--- config.mk ---
export PLATFORM = asap7
export DESIGN_NAME = demux_sequencer
export DESIGN_NICKNAME = d
export VERILOG_FILES = /design/src/rtl/demux_sequencer.sv
export SDC_FILE = /design/constraint.sdc
export NUM_CORES = 1
export LEC_CHECK = 0
export BUFFER_PORTS_ARGS = -buffer_cell BUFx2_ASAP7_75t_R
export CORE_MARGIN = 1.5
export CORE_UTILIZATION = 65
export CORNER = TC
export DETAILED_ROUTE_END_ITERATION = 8
export PLACE_DENSITY = 0.83
export SYNTH_ARGS = -nofsm -noshare
export SYNTH_HDL_FRONTEND = slang
export SYNTH_SLANG_ARGS = --single-unit
export TNS_END_PERCENT = 50
--- constraint.sdc ---
# times in ps, capacitances in fF
create_clock -name clk -period 530 [get_ports clk]
set_input_delay 53 -clock clk [delete_from_list [all_inputs] [get_ports clk]]
set_output_delay 53 -clock clk [all_outputs]
set_load 10 [all_outputs]
--- src/rtl/demux_sequencer.sv ---
// Serialises an upstream bit stream onto a 1-to-8 demux. Enabled channels are served
// round-robin; each bit is held HOLD cycles on d and then followed by GAP cycles of zero.
module demux_sequencer #(
    parameter int HOLD = 2,
    parameter int GAP  = 1
) (
    input  logic       clk,
    input  logic       rst_n,
    input  logic [7:0] en_mask,
    input  logic       in_valid,
    input  logic       in_bit,
    output logic       in_ready,
    output logic       d,
    output logic       s0,
    output logic       s1,
    output logic       s2,
    output logic       busy,
    output logic       frame_done
);

    typedef enum logic [1:0] {ST_IDLE, ST_DRIVE, ST_GAP} state_e;

    localparam logic [3:0] HOLD_LAST = 4'(HOLD - 1);
    localparam logic [3:0] GAP_LAST  = (GAP > 0) ? 4'(GAP - 1) : 4'd0;
    localparam bit         HAS_GAP   = (GAP > 0);

    state_e     state_q, state_d;
    logic [3:0] cnt_q, cnt_d;
    logic [2:0] ptr_q, sel_q, nxt_ch, cand, hi_ch;
    logic [7:0] mask_q;
    logic       bit_q, run_q, accept, slot_end, found;

    assign accept     = in_valid & in_ready;
    assign {s0, s1, s2} = sel_q;

    // Release is taken on the first clock edge, so the first acceptance lands on the second.
    always_ff @(posedge clk or negedge rst_n) begin
        if (!rst_n) run_q <= 1'b0;
        else        run_q <= 1'b1;
    end

    always_ff @(posedge clk or negedge rst_n) begin
        if (!rst_n) begin
            state_q <= ST_IDLE;
            cnt_q   <= '0;
        end else begin
            state_q <= state_d;
            cnt_q   <= cnt_d;
        end
    end

    always_ff @(posedge clk or negedge rst_n) begin
        if (!rst_n) begin
            ptr_q  <= 3'd7;
            sel_q  <= '0;
            mask_q <= '0;
            bit_q  <= 1'b0;
        end else if (accept) begin
            ptr_q  <= nxt_ch;
            sel_q  <= nxt_ch;
            mask_q <= en_mask;
            bit_q  <= in_bit;
        end
    end

    // Search ptr+1 .. ptr+8; the wrap back onto ptr lets a lone channel be served again.
    always_comb begin
        nxt_ch = ptr_q;
        cand   = '0;
        found  = 1'b0;
        for (int i = 1; i <= 8; i++) begin
            cand = ptr_q + 3'(i);
            if (!found && en_mask[cand]) begin
                nxt_ch = cand;
                found  = 1'b1;
            end
        end
    end

    always_comb begin
        hi_ch = '0;
        for (int i = 0; i < 8; i++)
            if (mask_q[i]) hi_ch = 3'(i);
    end

    always_comb begin
        state_d = state_q;
        cnt_d   = cnt_q;
        unique case (state_q)
            ST_IDLE: begin
                if (accept) begin
                    state_d = ST_DRIVE;
                    cnt_d   = '0;
                end
            end
            ST_DRIVE: begin
                if (cnt_q == HOLD_LAST) begin
                    state_d = HAS_GAP ? ST_GAP : ST_IDLE;
                    cnt_d   = '0;
                end else begin
                    cnt_d = cnt_q + 4'd1;
                end
            end
            ST_GAP: begin
                if (cnt_q == GAP_LAST) begin
                    state_d = ST_IDLE;
                    cnt_d   = '0;
                end else begin
                    cnt_d = cnt_q + 4'd1;
                end
            end
            default: begin
                state_d = ST_IDLE;
                cnt_d   = '0;
            end
        endcase
    end

    always_comb begin
        in_ready = 1'b0;
        d        = 1'b0;
        busy     = 1'b0;
        slot_end = 1'b0;
        unique case (state_q)
            ST_IDLE:  in_ready = run_q & (|en_mask);
            ST_DRIVE: begin
                d        = bit_q;
                busy     = 1'b1;
                slot_end = !HAS_GAP && (cnt_q == HOLD_LAST);
            end
            ST_GAP: begin
                busy     = 1'b1;
                slot_end = (cnt_q == GAP_LAST);
            end
            default: ;
        endcase
        frame_done = slot_end & (sel_q == hi_ch);
    end

endmodule

==> flow_metrics.tcl, run 1 <==
set metrics [dict create \
    cap_violations 0 \
    ys_seq_area_frac 0.2545 \
    root_buffer "BUFx2" \
    worstSetupPathType "reg2reg" \
    cts.sinks 21 \
    synth_common_cells "AO21x1 (21), DFFASRHQNx1 (21), INVx1 (21), OA211x2 (16), NAND2x1 (15)" \
    setup_viol 0 \
    min_path_type "in2async" \
    htree_levels 1 \
    ys_async_sr_fraction 1.000 \
    arrival_ps 458 \
    leakagePower_nw 22.02 \
    required_ps 575 \
    initial_core_util 0.6703 \
    ioPinCount 19 \
    synth_area_per_cell_sq_um 0.1309 \
    final_layout_size_suffix_gt1_frac 0.3469 \
    path_clk_slew_ps 43 \
    synth_top_area_frac 0.2545 \
    hpwl_um 465.2 \
    grt_start_max_net_pins 31 \
    cts_tree "built" \
    vias_per_cell 7.523 \
    firstDrtPassIters 4 \
    postCtsSetupBuffers 0 \
    gp_congestion 0.5374 \
    track_usage 0.07288 \
    avgRoutedWirePerCell_um 1.847 \
    worst_slew_pin_slew_ps 135.3 \
    insertion_delay_ps 51 \
    synth_ff_type "DFFASRHQNx1" \
    synthDistinctLibCells 43 \
    drt_wl_total_um 593 \
    syn_inst 239 \
    die_w_um 9.936 \
    slew_headroom 0.5772 \
    yosys_warnings 1 \
    drc_errors 0 \
    cts_buffers 3 \
    ys_ff_latch 21 \
    n_antenna_cell 0 \
    drt_iter0_drc 72 \
    crit_path_end_kind "flip-flop" \
    slew_violations 0 \
    cts_resized 0 \
    vias 2415 \
    cp_max_fo 14 \
    placed_cells 317 \
    netlist_area_sq_um 31.27 \
    slowest_delay_ps 108 \
    post-route-min-period_ps 412.9 \
    ctsHoldBuffers 0 \
    fin_cells 321 \
    tns_ps 0 \
    start_kind "flip-flop" \
    vdd_ir_drop_max_mv 3.091 \
    clockBufferDepth 2 \
    num_rows 25 \
    die_h_um 9.936 \
    nets 284 \
    yosys-top-cells-area "DFFASRHQNx1 (25%), XNOR2x2 (6.2%), OA211x2 (6.0%), AO21x1 (5.9%), NAND2x1 (4.2%)" \
    port_buffers 18 \
    worst_slack_ps 117.1 \
    syn_to_final_growth_pct 8.439 \
    clock_skew_ps 6.806 \
    fin_crit_sh 0.7790 \
    status "complete, no violations" \
    rsz0062_at_grt "no" \
    powerDensity_nw_per_um2 15060 \
    finalPower_mw 0.5109 \
    finalHoldViolCount 0 \
    regToRegSetupSlack_ps 117 \
    drtAntennaViolNets 0 \
    critPathBufInv 1 \
    grt_overflow_total 0 \
    grt_pass1_vias 2057 \
    dp_worst_setup_slack_ps 125.9 \
    path_cells "BUFx3 > NAND2x2 > XNOR2x2 > OR3x1 > AND2x2 > AND5x2 > OR4x1 > OA211x2" \
    fmax_mhz 2422 \
    synth_top_area_cell "DFFASRHQNx1" \
    crit_family "simple AND/OR/NAND/NOR gates" \
    core_area_sq_um 46.66 \
    dieArea_sq_um 98.72 \
    grt_pass1_wl_um 959 \
    critPathSlowestCell "DFFASRHQNx1" \
]
per-layer routing:
metal	vias to the layer above	wire length, um	GRT usage
M3	184	304	0.1556
M2	1293	214	0.1619
M4	21	52	0.007806
M6	0	0	0
M1	917	-	-
M7	-	0	0
M5	0	21	0.02511
final cells by class:
cell class / instances / area [sq um]
repair buffers: 20 / 1.487
multi-input cells: 180 / 20.60
flip-flops and latches: 21 / 7.961
tie cells: 22 / 0.9623
well taps: 50 / 1.458
clock buffers: 3 / 0.2187
inverters: 24 / 1.137
clock inverters: 1 / 0.08748
fillers: 279 / 12.74
report_power, final:
| group | switching [mW] | total (mW) | internal (mW) |
|---|---|---|---|
| Clock | 0.0158 | 0.0226 | 0.00682 |
| Sequential | 0.0275 | 0.0994 | 0.0719 |
| Combinational | 0.211 | 0.389 | 0.178 |
worst reg2reg max path, delay by kind of cell (launching register included):
family                    cells  stage delay (ps)
buffers and inverters         1               49
and+or+nand+nor               5              170
xor gates and xnor gates      1               49
DFF                           1              108
AOI/OAI and AO/OA             1               32
registers in the layout (all words and copies together) (netlist names):
register and cells:
bit_q 1, cnt_q 4, mask_q 7, ptr_q 3
run_q 1, sel_q 3, state_q 2
placed cells by master (no fill, tap or decap), drive strengths merged, types with 4 or more instances in the layout:
cell	count
BUF	23
AO21	21
DFFASRHQN	21
INV	25
OR2	5
AOI211	4
NOR3	8
XNOR2	12
NAND2	17
OR5	4
OR3	12
AND2	12
OA211	16
AO221	5
OR4	8
TIEHI	22
AND3	11
NOR2	8
AND4	7
OA21	9
stage by stage:
stage	util	area, sq um	hold slack, ps
2_1_floorplan	-	32.19	26.33
3_3_place_gp	0.7203	33.61	69.78
3_5_place_dp	0.7203	33.61	69.78
4_1_cts	0.7269	33.91	9.229
5_1_grt	0.7269	33.91	9.087
6_report	0.7269	33.91	8.438
logic make-up after synthesis:
family / Yosys count / share of synthesized area
other cells: 1 / 0.001399
compound gates: 69 / 0.2667
simple gates: 96 / 0.3152
flops: 21 / 0.2545
buf+inv: 37 / 0.08531
xor+xnor: 15 / 0.07692
final timing paths:
path | depth (start not counted) | start | to
setup / recovery | 8 | ptr_q[0]$_DFFE_PN1P_ | ptr_q[1]$_DFFE_PN1P_
hold / removal | 1 | rst_n | cnt_q[2]$_DFFE_PN0P_
setup reg to reg | 8 | ptr_q[0]$_DFFE_PN1P_ | ptr_q[1]$_DFFE_PN1P_
hold reg to reg | 2 | bit_q$_DFFE_PN0P_ | bit_q$_DFFE_PN0P_
max in group asynchronous | 1 | rst_n | ptr_q[1]$_DFFE_PN1P_
min in group clk | 2 | en_mask[5] | mask_q[5]$_DFFE_PN0P_
Power figures use the tool's default switching activity.
==> inputs of run 2 (changes only) <==
- CORE_UTILIZATION: 65 -> 55
- PLACE_DENSITY: 0.83 -> 0.75
- clock period: 530 -> 340 ps (I/O delays scaled with it)
==> run 2 against run 1 <==
  * Sequential share of layout area decreased by 2.6 points
  * Combinational power increased by 90%
  * Fmax increased by 13%
  * Highest routed layer unchanged
  * First-iteration DRC count increased by 1.4%
  * Critical path type unchanged
  * Largest power group unchanged
  * The flow now finishes with violations (setup timing)
  * Global-route usage increased by 0.10 points
  * Count of clock-buffer cells in the layout increased by 1
  * Setup slack got worse by 140 ps
  * Non-clock buffer count increased by 38
  * Largest cell class unchanged
  * Core utilization decreased by 3.0 points
==> flow_metrics.tcl, run 2 (synthesis gave the netlist of run 1 again) <==
set metrics [dict create \
    status "finished with violations" \
    violations "setup timing" \
    most-common-layout-cells "BUFx3 (31), TIEHIx1 (22), AO21x1 (21), DFFASRHQNx1 (21), BUFx2 (21)" \
    clock_skew_ps 5.132 \
    die_h_um 10.54 \
    insertion_delay_ps 48 \
    firstDrtPassIters 4 \
    slew_violations 0 \
    path_clk_slew_ps 38 \
    worstSetupPathType "reg2reg" \
    largest_reg_flops 7 \
    nets 322 \
    initial_core_util 0.5715 \
    grt_overflow_total 0 \
    gp_congestion 0.5475 \
    start_kind "flip-flop" \
    n_antenna_cell 0 \
    fin_cells 363 \
    hpwl_um 535 \
    rsz0062_at_grt "yes" \
    avgRoutedWirePerCell_um 1.862 \
    vias 2577 \
    min_path_type "in2reg" \
    nFillCells 316 \
    drtAntennaViolNets 0 \
    required_ps 389 \
    finalHoldViolCount 0 \
    vias_per_cell 7.099 \
    fmax_mhz 2743 \
    grt_pass1_wl_mm 1.092 \
    dieArea_sq_um 111.1 \
    worst_slew_pin_slew_ps 96.73 \
    fin_area_sq_um 38.11 \
    largest_registers "mask_q (7), cnt_q (4)" \
    drt_wl_total_um 676 \
    final_layout_size_suffix_gt1_frac 0.4304 \
    slew_headroom 0.6977 \
    crit_path_end_kind "flip-flop" \
    setup_viol 6 \
    vdd_ir_drop_max_mv 5.111 \
    cp_max_fo 5 \
    track_usage 0.07388 \
    leakagePower_nw 28.43 \
    die_w_um 10.54 \
    layout_commonest_cell "BUFx3" \
    cap_violations 0 \
    placed_cells 354 \
    num_rows 27 \
    grt_start_max_net_pins 22 \
    cts_buffers 3 \
    powerDensity_nw_per_um2 24410 \
    root_buffer "BUFx2" \
    drc_errors 0 \
    post-route-min-period_ps 364.6 \
    port_buffers 18 \
    cts.sinks 21 \
    drt_iter0_drc 73 \
    clockBufferDepth 2 \
    htree_levels 1 \
    place_area_sq_um 37.00 \
    core_area_sq_um 54.72 \
    syn_to_final_growth_pct 21.87 \
    ioPinCount 19 \
    r2r_start "ptr_q[1]$_DFFE_PN1P_" \
    timing.critical_path.from "ptr_q[1]$_DFFE_PN1P_" \
    arrival_ps 414 \
    grt_pass1_vias 2395 \
    fin_crit_sh 1.072 \
    cts_tree "built" \
    worst_slack_ps -24.61 \
    hold_start "en_mask[5]" \
    timing.hold.ws_ps 4.860 \
    top_register "mask_q" \
]
run 2: routing by layer:
layer | vias up | track usage | wire, um
M1 | 993 | - | -
M2 | 1425 | 0.1635 | 243
M3 | 147 | 0.1647 | 365
M4 | 12 | 0.003628 | 49
M5 | 0 | 0.02064 | 19
M6 | 0 | 0 | 0
M7 | - | 0 | 0
run 2: repair_timing:
action / 4_1_cts / 5_1_grt
cloned: 1 / 1
gates resized for setup: 1 / 8
pin swaps: 0 / 3
setup buffers: 0 / 2
hold endpoints to repair: 18 / 0
endpoints found under the setup margin: 6 / 7
hold buffers: 1 / 0
run 2: path summary, 6_finish.rpt:
check,to,slack [ps],cells after the start
hold reg to reg,bit_q$_DFFE_PN0P_,68,2
setup reg to reg,sel_q[0]$_DFFE_PN0P_,-25,8
hold / removal,mask_q[5]$_DFFE_PN0P_,5,2
setup / recovery,sel_q[0]$_DFFE_PN0P_,-25,8
max in group asynchronous,ptr_q[1]$_DFFE_PN1P_,280,2
min in group asynchronous,cnt_q[2]$_DFFE_PN0P_,7,2
run 2: layout make-up:
cell class,instances,area (sq um),area share
multi-input combinational,180,20.66,0.5421
sequential,21,7.961,0.2089
timing repair buffer,58,5.336,0.1400
tap,54,1.575,0.04132
inverter,24,1.196,0.03137
tie,22,0.9623,0.02525
clock buffer,4,0.4228,0.01109
run 2: power by group:
group          switching, mW  total [mW]  internal [mW]  leakage [nW]
clock network         0.0229      0.0444         0.0214         0.512
logic                  0.366       0.740          0.374          24.4
registers             0.0341       0.146          0.112          3.53
run 2: critical path, cell delays in order, from the launching register on:
cell and delay (ps):
DFFASRHQNx1 84, BUFx6f 31, BUFx3 22, OA211x2 38, OR3x1 42, OA211x2 41, AO221x1 35, OR4x1 35
OA211x2 36
run 2: metrics by stage:
step / TNS, ps / power (mW) / worst slack [ps] / utilization
5_1_grt: -162.9 / 0.9620 / -30.48 / 0.6965
2_1_floorplan: -6.959 / 0.7154 / -2.816 / -
3_5_place_dp: -66.13 / 0.8578 / -17.20 / 0.6763
6_report: -127.1 / 0.9305 / -24.61 / 0.6965
3_3_place_gp: -42.09 / 0.8508 / -10.97 / 0.6763
4_1_cts: -98.06 / 0.9035 / -19.02 / 0.6869
==> inputs of run 3 (changes only) <==
- ABC_AREA: default -> 1
==> run 3 against run 2 <==
  * The run still ends with setup timing unresolved
  * Design area rose by 4.9%
  * Wire length fell by 8.4%
  * Register-to-register slack got worse by 9 ps
  * Critical path type unchanged
  * Largest cell class unchanged
==> flow_metrics.tcl, run 3 <==
set metrics [dict create \
    final_layout_size_suffix_gt1_frac 0.3725 \
    synth-compound-area-share 0.2431 \
    top_register "mask_q" \
    m4_length_um 60 \
    die_h_um 10.51 \
    min_path_type "in2async" \
    avgRoutedWirePerCell_um 1.536 \
    initial_core_util 0.5709 \
    n_antenna_cell 0 \
    insertion_delay_ps 47 \
    utilization 0.7359 \
    slew_headroom 0.6982 \
    ioPinCount 19 \
    hpwl_um 498.7 \
    start_kind "flip-flop" \
    yosys.area_share.simple 0.3756 \
    synth_top_area_cell "DFFASRHQNx1" \
    nets 362 \
    layout_commonest_cell "BUFx3" \
    core_area_sq_um 54.33 \
    gp_congestion 0.5574 \
    drt_wl_total_um 619 \
    worst_slew_pin_slew_ps 96.58 \
    htree_levels 1 \
    cts.sinks 21 \
    track_usage 0.06974 \
    synth_ff_type "DFFASRHQNx1" \
    synth_most_common_cell "INVx1" \
    cap_violations 0 \
    cts_tree "built" \
    synth_comb_area_leader "simple AND/OR/NAND/NOR gates" \
    dieArea_sq_um 110.4 \
    root_buffer "BUFx2" \
    drt_iter0_drc 52 \
    fmax_mhz 2673 \
    cp_max_fo 7 \
    firstDrtPassIters 4 \
    yosys-top-cells-area "DFFASRHQNx1 (26%), NAND2x1 (9.9%), NOR2x1 (9.3%), OAI21x1 (8.3%), AO21x1 (6.5%)" \
    die_w_um 10.51 \
    drc_errors 0 \
    grt_pass1_vias 2321 \
    largest_reg_flops 7 \
    fin_crit_sh 1.100 \
    yosys_warnings 1 \
    ys_ff_latch 21 \
    vias_per_cell 6.112 \
    arrival_ps 403 \
    finalHoldViolCount 0 \
    synthDistinctLibCells 35 \
    crit_path_end_kind "flip-flop" \
    m3_length_um 307 \
    wl_m2_um 243 \
    setup_viol 7 \
    status "finished with violations" \
    yosys.area_share.xor_xnor 0.03103 \
    most-common-layout-cells "BUFx3 (39), INVx1 (36), NAND2x1 (30)" \
    worstSetupPathType "reg2reg" \
    syn_to_final_growth_pct 28.91 \
    post-route-min-period_ps 374.1 \
    drtAntennaViolNets 0 \
    grt_overflow_total 0 \
    path_clk_slew_ps 35 \
    cts_buffers 3 \
    vias 2463 \
    worst_slack_ps -34.07 \
    synth_top_area_frac 0.2567 \
    ys_async_sr_fraction 1.000 \
    port_buffers 18 \
    rsz0062_at_grt "yes" \
    clock_skew_ps 4.546 \
    ys_seq_area_frac 0.2567 \
    slew_violations 0 \
    netlist_area_sq_um 31.01 \
    required_ps 369 \
    clockBufferDepth 2 \
    syn_inst 261 \
    dp_worst_setup_slack_ps -32.62 \
    synth_area_per_cell_sq_um 0.1188 \
    violations "setup timing" \
    synth_common_cells "INVx1 (36), NAND2x1 (35), NOR2x1 (33), AO21x1 (23), OAI21x1 (22)" \
    largest_registers "mask_q (7), cnt_q (4)" \
    grt_start_max_net_pins 22 \
    synth_fa_ha_area_frac 0 \
    grt_pass1_wl_mm 1.030 \
    num_rows 27 \
]
-- run 3: cell types whose count changed after synthesis, sizes merged, moves of 5 or more --
cell	delta
AOI21	+11
NOR2	+30
OAI21	+21
BUF	-7
OR2	-5
NAND2	+22
OR4	-8
AO221	-5
OR3	-6
INV	+16
OA211	-15
XNOR2	-11
-- run 3: layer usage --
metal / GRT usage / share of wire / up-vias
M7: 0 / 0 / -
M6: 0 / 0 / 0
M5: 0.007553 / 0.011 / 0
M4: 0.01752 / 0.097 / 11
M3: 0.1437 / 0.50 / 128
M2: 0.1663 / 0.39 / 1333
M1: - / - / 991
-- run 3: worst max-delay path: stages (launching register included) --
cell         delay [ps]
DFFASRHQNx1          67
BUFx6f               26
BUFx6f               19
XNOR2x2              39
NOR2x1               19
OAI21x1              23
NAND2x2              16
NOR2x2               20
NAND3x2              24
BUFx6f               27
NOR3x2               10
NOR2x1               12
NAND2x1              17
AOI21x1              17
OAI21x1              15
-- run 3: repair_timing --
| action | in CTS | in global routing |
|---|---|---|
| endpoints found under the hold margin | 18 | 0 |
| resized for setup | 7 | 9 |
| setup buffers | 11 | 2 |
| hold buffers | 1 | 0 |
| pin swaps | 12 | 16 |
| endpoints found under the setup margin | 7 | 7 |
-- run 3: worst paths after layout --
path / slack [ps] / endpoint / cells past startpoint / startpoint
worst max register to register: -34 / ptr_q[1]$_DFFE_PN1P_ / 14 / ptr_q[0]$_DFFE_PN1P_
worst max-delay path: -34 / ptr_q[1]$_DFFE_PN1P_ / 14 / ptr_q[0]$_DFFE_PN1P_
worst min-delay path: 6 / mask_q[4]$_DFFE_PN0P_ / 2 / rst_n
max in group asynchronous: 276 / ptr_q[2]$_DFFE_PN1P_ / 2 / rst_n
min in group clk: 8 / mask_q[5]$_DFFE_PN0P_ / 2 / en_mask[5]
worst min register to register: 68 / bit_q$_DFFE_PN0P_ / 2 / bit_q$_DFFE_PN0P_
-- run 3: kinds of logic (layout without fill, tap and decap cells) --
logic type	count (synthesis)	after routing
AND/OR/NAND/NOR	116	116
AO/OA/AOI/OAI	71	71
buffers and inverters	46	113
flip-flops	21	21
XOR/XNOR	6	6
other	1	22
-- run 3: cell type report --
type	instances	area [sq um]
tie cells	22	0.9623
flip-flops and latches	21	7.961
multi-input cells	193	20.81
inverters	40	1.910
well taps	54	1.575
repair buffers	69	6.474
clock buffers	4	0.2916
fillers	300	14.35
-- run 3: stage by stage --
stage	TNS (ps)	instances	hold WS, ps	instance area [sq um]
2_1_floorplan	-135.5	282	7.332	31.96
3_3_place_gp	-156.1	385	51.66	37.44
3_5_place_dp	-175.6	385	51.45	37.44
4_1_cts	-189.4	401	8.258	39.25
5_1_grt	-286.7	403	6.705	39.98
6_report	-201.4	403	5.935	39.98
Power of run 3 is left out: the tool's default activity adds up to more than one toggle a clock period on the data nets, which glitch-free logic cannot reach.
